--- config.mk ---
export PLATFORM = ihp-sg13g2
export DESIGN_NAME = ad9826_serial_responder
export DESIGN_NICKNAME = d
export VERILOG_FILES = /design/src/rtl/ad9826_serial_responder.sv
export SDC_FILE = /design/constraint.sdc
export NUM_CORES = 1
export LEC_CHECK = 0
export ABC_AREA = 0
export BUFFER_PORTS_ARGS = -buffer_cell sg13g2_buf_2
export CAP_MARGIN = 40
export CORE_MARGIN = 35
export CORE_UTILIZATION = 59
export CTS_BUF_LIST = sg13g2_buf_8 sg13g2_buf_16
export CTS_CLUSTER_DIAMETER = 30
export DETAILED_ROUTE_END_ITERATION = 7
export HOLD_SLACK_MARGIN = 0.08
export PLACE_DENSITY = 0.9
export SLEW_MARGIN = 20
export SYNTH_ARGS = -nofsm -noshare
export SYNTH_HDL_FRONTEND = slang
export SYNTH_SLANG_ARGS = --single-unit
--- constraint.sdc ---
create_clock -name clk -period 3.9 [get_ports clk]
set_clock_uncertainty 0.2 [all_clocks]
set_input_delay 0.39 -clock clk [delete_from_list [all_inputs] [get_ports clk]]
set_output_delay 0.39 -clock clk [all_outputs]
set_load 0.005 [all_outputs]
--- src/rtl/ad9826_serial_responder.sv ---
`default_nettype none
// +----------------------------------------------------------------------------+
// | Module      : ad9826_serial_responder                                      |
// | Description : Slave-side model of the AD9826 3-wire configuration port.    |
// |               Oversamples SLOAD/SCLK/SDATA on clk and accepts 16-bit       |
// |               write frames into an 8 x 9-bit register file. When the       |
// |               readback feature is compiled in, it also answers read frames |
// |               by driving SDATA. The register file is exported flat.        |
// | Ports       : clk, rst_n (async, active low)                               |
// |               ad_sload, ad_sclk, ad_sdata_in      - serial bus pins        |
// |               ad_sdata_out, ad_sdata_oe           - SDATA pad drive        |
// |               regs_flat[72]                       - reg n at [9n+8:9n]     |
// |               wr_strobe, wr_addr[3], frame_err    - commit/error status    |
// | Config      : define AD9826_RSP_READBACK_EN to build the read path. When   |
// |               undefined, read frames are swallowed and SDATA never driven. |
// | Revision    : 1.0  initial release                                         |
// +----------------------------------------------------------------------------+
module ad9826_serial_responder #(
    parameter int SYNC_STAGES = 2   // synchronizer depth per pin, minimum 2
) (
    input  logic        clk,
    input  logic        rst_n,
    input  logic        ad_sload,
    input  logic        ad_sclk,
    input  logic        ad_sdata_in,
    output logic        ad_sdata_out,
    output logic        ad_sdata_oe,
    output logic [71:0] regs_flat,
    output logic        wr_strobe,
    output logic [2:0]  wr_addr,
    output logic        frame_err
);

    typedef enum logic [1:0] {
        S_IDLE   = 2'd0,
        S_HEADER = 2'd1,
        S_WRITE  = 2'd2,
        S_READ   = 2'd3
    } state_t;

    localparam logic [4:0] c_HDR_LAST   = 5'd6;   // count before the 7th header bit
    localparam logic [4:0] c_FRAME_BITS = 5'd16;

    // ------------------------------------------------------------------
    // Pin synchronizers and registered edge events
    // ------------------------------------------------------------------
    logic [SYNC_STAGES-1:0] r_sclk_sync;
    logic [SYNC_STAGES-1:0] r_sload_sync;
    logic [SYNC_STAGES-1:0] r_sdata_sync;
    logic                   r_sclk_prev;
    logic                   r_sload_prev;
    logic                   r_sclk_rise;
    logic                   r_sclk_fall;
    logic                   r_sload_rise;
    logic                   r_sload_fall;
    logic                   r_sdata;

    // SLOAD idles high, so its chain resets to 1 to avoid a false edge after reset.
    always_ff @(posedge clk or negedge rst_n) begin
        if (!rst_n) begin
            r_sclk_sync  <= '0;
            r_sload_sync <= '1;
            r_sdata_sync <= '0;
            r_sclk_prev  <= 1'b0;
            r_sload_prev <= 1'b1;
            r_sclk_rise  <= 1'b0;
            r_sclk_fall  <= 1'b0;
            r_sload_rise <= 1'b0;
            r_sload_fall <= 1'b0;
            r_sdata      <= 1'b0;
        end else begin
            r_sclk_sync  <= {r_sclk_sync[SYNC_STAGES-2:0], ad_sclk};
            r_sload_sync <= {r_sload_sync[SYNC_STAGES-2:0], ad_sload};
            r_sdata_sync <= {r_sdata_sync[SYNC_STAGES-2:0], ad_sdata_in};
            r_sclk_prev  <= r_sclk_sync[SYNC_STAGES-1];
            r_sload_prev <= r_sload_sync[SYNC_STAGES-1];
            r_sclk_rise  <=  r_sclk_sync[SYNC_STAGES-1]  & ~r_sclk_prev;
            r_sclk_fall  <= ~r_sclk_sync[SYNC_STAGES-1]  &  r_sclk_prev;
            r_sload_rise <=  r_sload_sync[SYNC_STAGES-1] & ~r_sload_prev;
            r_sload_fall <= ~r_sload_sync[SYNC_STAGES-1] &  r_sload_prev;
            // Delayed alongside the event registers so data lines up with its SCLK edge.
            r_sdata      <= r_sdata_sync[SYNC_STAGES-1];
        end
    end

    // ------------------------------------------------------------------
    // Frame state machine and register file
    // ------------------------------------------------------------------
    state_t      r_state;
    logic [4:0]  r_bit_cnt;
    logic [8:0]  r_shift;
    logic [2:0]  r_addr;
    logic [8:0]  r_regs [8];
    logic [8:0]  w_shift_next;

    // After the 7th header bit: [6] = R/W, [5:3] = address.
    assign w_shift_next = {r_shift[7:0], r_sdata};

`ifdef AD9826_RSP_READBACK_EN
    logic       r_oe;
    logic       r_out;
    logic [3:0] w_rd_idx;

    // bit_cnt 7 presents data bit 8, bit_cnt 15 presents data bit 0.
    assign w_rd_idx     = 4'(5'd15 - r_bit_cnt);
    assign ad_sdata_oe  = r_oe;
    assign ad_sdata_out = r_out;
`else
    assign ad_sdata_oe  = 1'b0;
    assign ad_sdata_out = 1'b0;
`endif

    always_ff @(posedge clk or negedge rst_n) begin
        if (!rst_n) begin
            r_state   <= S_IDLE;
            r_bit_cnt <= '0;
            r_shift   <= '0;
            r_addr    <= '0;
            wr_strobe <= 1'b0;
            wr_addr   <= '0;
            frame_err <= 1'b0;
            for (int i = 0; i < 8; i++) r_regs[i] <= '0;
`ifdef AD9826_RSP_READBACK_EN
            r_oe      <= 1'b0;
            r_out     <= 1'b0;
`endif
        end else begin
            wr_strobe <= 1'b0;
            frame_err <= 1'b0;

            if (r_sload_fall) begin
                // Starts a frame from any state; an open frame is silently dropped.
                r_state   <= S_HEADER;
                r_bit_cnt <= '0;
                r_shift   <= '0;
`ifdef AD9826_RSP_READBACK_EN
                r_oe      <= 1'b0;
`endif
            end else if (r_sload_rise) begin
                r_state <= S_IDLE;
`ifdef AD9826_RSP_READBACK_EN
                r_oe    <= 1'b0;
`endif
                if (r_state == S_HEADER) begin
                    frame_err <= 1'b1;
                end else if (r_state == S_WRITE) begin
                    if (r_bit_cnt == c_FRAME_BITS) begin
                        r_regs[r_addr] <= r_shift;
                        wr_addr        <= r_addr;
                        wr_strobe      <= 1'b1;
                    end else begin
                        frame_err <= 1'b1;
                    end
                end
            end else begin
                case (r_state)
                    S_HEADER: begin
                        if (r_sclk_rise) begin
                            r_shift   <= w_shift_next;
                            r_bit_cnt <= r_bit_cnt + 5'd1;
                            if (r_bit_cnt == c_HDR_LAST) begin
                                r_addr <= w_shift_next[5:3];
                                if (w_shift_next[6]) begin
`ifdef AD9826_RSP_READBACK_EN
                                    r_state <= S_READ;
`else
                                    // Read frames are swallowed: remaining edges are ignored in IDLE.
                                    r_state <= S_IDLE;
`endif
                                end else begin
                                    r_state <= S_WRITE;
                                end
                            end
                        end
                    end
                    S_WRITE: begin
                        if (r_sclk_rise) begin
                            if (r_bit_cnt == c_FRAME_BITS) begin
                                frame_err <= 1'b1;
                                r_state   <= S_IDLE;
                            end else begin
                                r_shift   <= w_shift_next;
                                r_bit_cnt <= r_bit_cnt + 5'd1;
                            end
                        end
                    end
`ifdef AD9826_RSP_READBACK_EN
                    S_READ: begin
                        if (r_sclk_rise) begin
                            if (r_bit_cnt == c_FRAME_BITS) begin
                                frame_err <= 1'b1;
                                r_oe      <= 1'b0;
                                r_state   <= S_IDLE;
                            end else begin
                                r_bit_cnt <= r_bit_cnt + 5'd1;
                            end
                        end else if (r_sclk_fall) begin
                            if (r_bit_cnt == c_FRAME_BITS) begin
                                r_oe <= 1'b0;
                            end else begin
                                r_oe  <= 1'b1;
                                r_out <= r_regs[r_addr][w_rd_idx];
                            end
                        end
                    end
`endif
                    default: r_state <= S_IDLE;
                endcase
            end
        end
    end

    for (genvar g = 0; g < 8; g++) begin : g_flat
        assign regs_flat[9*g +: 9] = r_regs[g];
    end

endmodule
`default_nettype wire

==> results.tsv, run 1 <==
metric	value	unit
post-route ant nets	0	
register area share after synthesis	67.7	%
FILL cells	409	
number of remaining DRC errors	0	
core box area	12600	um2
Total GRT Usage	6.43	%
most frequent cell after synthesis	dfrbpq_1	
startpoint types	flip-flop	
CP Capture Type	flip-flop	
area occupied by multi-input gates	2270	um2
Power per Cell Area	259	nW/um2
Cells after DPL	396	
row count	29	
GPL Wtd Cong	0.548	
worst slew pin tran	0.502	ns
worst-path fanout max	8	
slew margin rel.	80.0	%
max-fanout violation count	1	
Initial DRC Count	140	
CTS tree	done	
share of the synthesized area in the top cell type	67.7	%
Max-Cap Viols	0	
share of layout cells above drive strength 1	23.1	%
Final Max Tran Viols	0	
dpl hpwl	11700	um
worst-case clock buffer depth	2	
Avg Vias per Cell	6.68	
WL final	16700	um
final setup TNS	0	ns
P&R area growth vs syn	23.0	%
synth unique cells	25	
top cells by area, synth	dfrbpq_1, mux2_1, nor2b_1	
Clock Root Buffer	buf_8	
Die ar.	34300	um2
maximum vdd drop	5.57	mV
HP Class	flip-flop to flip-flop	
largest net degree at the start of global routing	17	
number of global-route vias before repair	2934	
minimum clock period	1.79	ns
Setup CP Type	flip-flop to flip-flop	
Post-Synthesis Cells	293	
Crit path arrival time	1.76	ns
status	finished, violations left	
Seq cells post-synth	108	
FF+latch area	5290	um2
vias	2865	
failing checks	max-fanout violations	
Die Y	185	um
Tcrit/Tclk final	45.8	%
tap cells	0	
number of I/O pins	84	
fmax	559	MHz
ys flop type	dfrbpq_1	
Static Leakage	278	nW
syn avg cell area	26.7	um2
Clock Pin Slew Worst Setup and Hold Paths	0.03	ns
PortBufs	81	
Fin. Hold Viols	0	
cts bufs inserted	17	
total power	0.00249	W
RSZ-0062 raised after global routing	no	
Yosys top cell by area	dfrbpq_1	
final net count	432	
most frequent cells after synthesis	dfrbpq_1, mux2_1, nor2b_1	
number of diodes	0	
initial antenna violation count	0	
Max H-tree Level	4	
insertion delay to the later sink of the worst-skew pair	0.29	ns
final setup fails	0	
clock sink count	108	
first-pass GRT wire length	23900	um
starting density of the core	62.2	%
Worst EP required	3.87	ns
Die X-Extent	185	um
grt total ovfl	0	
drt pass-1 iters	4	
routed len/inst	38.8	um
Cell Area, Synth	7820	um2
Synthesis Warnings	1	
post-route insts no fill	429	
==> power breakdown <==
group | total, W | switching [W] | internal (W)
registers | 0.00151 | 0.00000570 | 0.00151
clock network | 0.000921 | 0.000304 | 0.000616
logic | 0.0000529 | 0.0000308 | 0.0000220
total | 0.00249 | 0.000341 | 0.00215
==> per-layer routing <==
metal	vias to the layer above	GRT usage, %	routed length, um
Metal5	-	0	0
Metal4	0	0	358
Metal3	66	9.65	6980
Metal2	1427	16.8	9310
Metal1	1372	-	-
==> logic make-up (layout without fill, tap and decap cells) <==
family / after synthesis / after routing / share of synthesized area (%)
AOI/OAI and AO/OA: 4 / 4 / 0.557
xor gates and xnor gates: 5 / 5 / 0.928
buffers and inverters: 28 / 163 / 3.18
DFF: 108 / 108 / 67.7
muxes: 88 / 88 / 20.4
other: 1 / 2 / 0.0928
and+or+nand+nor: 59 / 59 / 7.15
==> placed cells by master, fill, tap and decap left out <==
cell	count
a21o_1	2
a21oi_1	1
and3_1	1
and4_1	1
buf_1	40
buf_16	16
buf_2	81
buf_8	1
dfrbpq_1	108
dlygate4sd3_1	12
inv_1	13
mux2_1	88
nand2_1	5
nand2b_1	2
nand3_1	6
nand3b_1	4
nand4_1	3
nor2_1	11
nor2b_1	15
nor3_1	5
nor4_1	3
nor4_2	1
o21ai_1	1
or2_1	1
or4_1	1
tielo	2
xnor2_1	5
==> worst paths after layout <==
kind                               start              to  slack (ns)  depth (start not counted)
setup / recovery            r_bit_cnt[0]   regs_flat[10]        2.11                          5
setup reg to reg            r_bit_cnt[0]   regs_flat[10]        2.11                          5
hold / removal             regs_flat[22]   regs_flat[22]        0.11                          1
hold reg to reg            regs_flat[22]   regs_flat[22]        0.11                          1
max in group asynchronous          rst_n   regs_flat[13]        2.33                          5
min in group asynchronous          rst_n  r_sclk_sync[0]        0.25                          2
==> what timing repair did <==
| item | CTS | global route |
|---|---|---|
| setup buffers | 0 | 0 |
| hold buffers | 12 | 0 |
| hold endpoints to repair | 12 | 0 |
| gates resized for setup | 0 | 0 |
==> metrics by stage <==
stage                     hold slack (ns)  setup slack [ns]  util (%)  instance area, um2
after detailed placement          -0.0158              2.06      68.8                8650
after global routing                0.127              2.03      76.5                9620
after CTS                           0.118              2.13      76.5                9620
final                               0.115              2.11      76.5                9620
after floorplan                   -0.0164              2.56         -                7830
after global placement            -0.0158              2.16      68.8                8650
==> flip-flops by register name (all words and copies together) (netlist names), 2 cells and up <==
signal	flops
r_addr	3
r_sload_sync	2
r_sdata_sync	2
r_state	2
r_sclk_sync	2
r_shift	9
r_bit_cnt	5
regs_flat	72
wr_addr	3
==> worst max-delay path, stage by stage, from the launching register on <==
cell	delay (ns)
dfrbpq_1	0.21
nor4_2	0.27
and4_1	0.32
nand3b_1	0.26
buf_1	0.22
mux2_1	0.19
==> cell type report <==
class,count,share of cell area (%)
clock buffer,17,7.79
clock inverter,4,0.226
inverter,9,0.509
multi-input combinational,156,23.6
sequential,108,55.0
tie,2,0.151
timing repair buffer,133,12.7
Power figures use the tool's default switching activity.
==> run 2, diff against run 1 <==
- CORE_UTILIZATION: 59 -> 49
- PLACE_DENSITY: 0.9 -> 0.8
- clock period: 3.9 -> 1.5 ns (I/O delays scaled with it)
==> results.tsv, run 2 (synthesis gave the netlist of run 1 again) <==
metric	value	unit
status	finished, violations left	
failing checks	max-fanout violations	
WL final	14900	um
Crit Reg-Reg Startpoint	r_bit_cnt[0]	
Logic pwr share	2.3	%
post-route cell area	9820	um2
Setup CP Type	flip-flop to flip-flop	
R2R Setup Slk	0.05	ns
grt total ovfl	0	
initial antenna violation count	0	
Fin. Hold Viols	0	
HP Class	flip-flop to flip-flop	
Crit. Startpoint	r_bit_cnt[0]	
Clock Pin Slew Worst Setup and Hold Paths	0.03	ns
CP Capture Type	flip-flop	
worst-path fanout max	8	
cell-internal power	0.00559	W
most frequent cells in the layout	dfrbpq_1, mux2_1, buf_2	
Clock Root Buffer	buf_8	
FILL cells	683	
cts bufs inserted	17	
Reg2Reg Capture Point	regs_flat[19]	
CTS tree	done	
startpoint types	flip-flop	
tap cells	0	
Clk pwr share	36.9	%
worst-case clock buffer depth	2	
starting density of the core	51.2	%
row count	32	
sw frac	13.6	%
final setup fails	0	
PortBufs	81	
Final Max Tran Viols	0	
max-fanout violation count	1	
max reg flops	72	
maximum vdd drop	14.7	mV
P&R area growth vs syn	25.6	%
NetSw	0.000880	W
Critical Path End	regs_flat[19]	
commonest non-fill, non-tap cell in the layout	dfrbpq_1	
worst slew pin tran	0.225	ns
Die Y	196	um
final setup TNS	0	ns
Worst EP required	1.47	ns
Power per Cell Area	659	nW/um2
number of diodes	0	
Die ar.	38500	um2
Avg Vias per Cell	6.02	
Static Leakage	423	nW
final net count	452	
share of layout cells above drive strength 1	24.9	%
worst hold margin	0.0764	ns
Tcrit/Tclk final	96.8	%
DP Area	8800	um2
Max-Cap Viols	0	
post-route ant nets	0	
Total GRT Usage	5.14	%
drt pass-1 iters	4	
slew margin rel.	91.0	%
fmax	689	MHz
cell depth of the worst flop-to-flop path	5	
routed len/inst	33.2	um
GPL Wtd Cong	0.537	
minimum clock period	1.45	ns
insertion delay to the later sink of the worst-skew pair	0.29	ns
clock sink count	108	
Initial DRC Count	105	
Max H-tree Level	4	
largest net degree at the start of global routing	17	
core box area	15300	um2
dpl hpwl	11400	um
vias	2703	
Seq pwr share	60.8	%
number of global-route vias before repair	2966	
Crit path arrival time	1.42	ns
number of remaining DRC errors	0	
first-pass GRT wire length	22200	um
Die X-Extent	196	um
number of I/O pins	84	
HP Start	r_sload_sync[1]	
run 2: cell types whose count changed in the layout (fill, tap and decap cells not counted):
cell / before / now
and4_1: 1 / 0
and4_2: 0 / 1
buf_1: 40 / 48
buf_2: 81 / 88
buf_4: 0 / 4
buf_8: 1 / 2
run 2: cell type report:
class,instances,area [um2],share of cell area (%)
inverter,9,49.0,0.499
sequential,108,5290,53.9
clock buffer,17,749,7.63
multi-input combinational,156,2270,23.1
tie,2,14.5,0.148
clock inverter,4,21.8,0.222
timing repair buffer,153,1420,14.5
run 2: layer usage:
layer | routed length (um) | global-route usage, % | part of all wire, %
Metal5 | 0 | 0 | 0
Metal2 | 7870 | 12.3 | 53
Metal3 | 6750 | 8.57 | 45
Metal4 | 262 | 0 | 1.8
run 2: timing repair:
action | 4_1_cts | 5_1_grt
hold endpoints to repair | 22 | 0
setup buffers | 0 | 3
pin swaps | 0 | 3
resized for setup | 1 | 5
hold buffers | 12 | 0
setup endpoints to repair | 4 | 40
run 2: power by group through the flow:
| stage | clock [W] | combinational, W | sequential [W] |
|---|---|---|---|
| after global routing | 0.00252 | 0.000164 | 0.00393 |
| final | 0.00239 | 0.000150 | 0.00393 |
| after floorplan | 0 | 0.0000508 | 0.00397 |
| after CTS | 0.00242 | 0.000147 | 0.00393 |
| after detailed placement | 0 | 0.000125 | 0.00397 |
| after global placement | 0 | 0.000123 | 0.00397 |
run 2: worst max-delay path, stage by stage (launching register included):
cell and delay, ns:
dfrbpq_1 0.18, nor4_2 0.23, and4_2 0.29, nand3_1 0.14
buf_1 0.14, mux2_1 0.15
run 2: per-stage QoR:
stage	utilization (%)	power (W)	setup slack, ns	std cells
floorplan	-	0.00402	0.159	294
global placement	57.6	0.00409	0.0343	413
detailed placement	57.6	0.00409	0.0135	413
CTS	63.9	0.00650	0.00468	446
global route	64.3	0.00661	-0.00123	449
finish	64.3	0.00647	0.0486	449
run 2: worst min-delay path by stage:
stage,end,slack [ns],depth (start not counted)
after floorplan,r_sclk_sync[0],-0.02,0
after global placement,r_sload_sync[1],-0.02,0
after detailed placement,r_sload_sync[1],-0.02,0
after CTS,r_sload_fall,0.08,1
after global routing,r_sload_fall,0.1,1
final,r_sload_fall,0.08,1
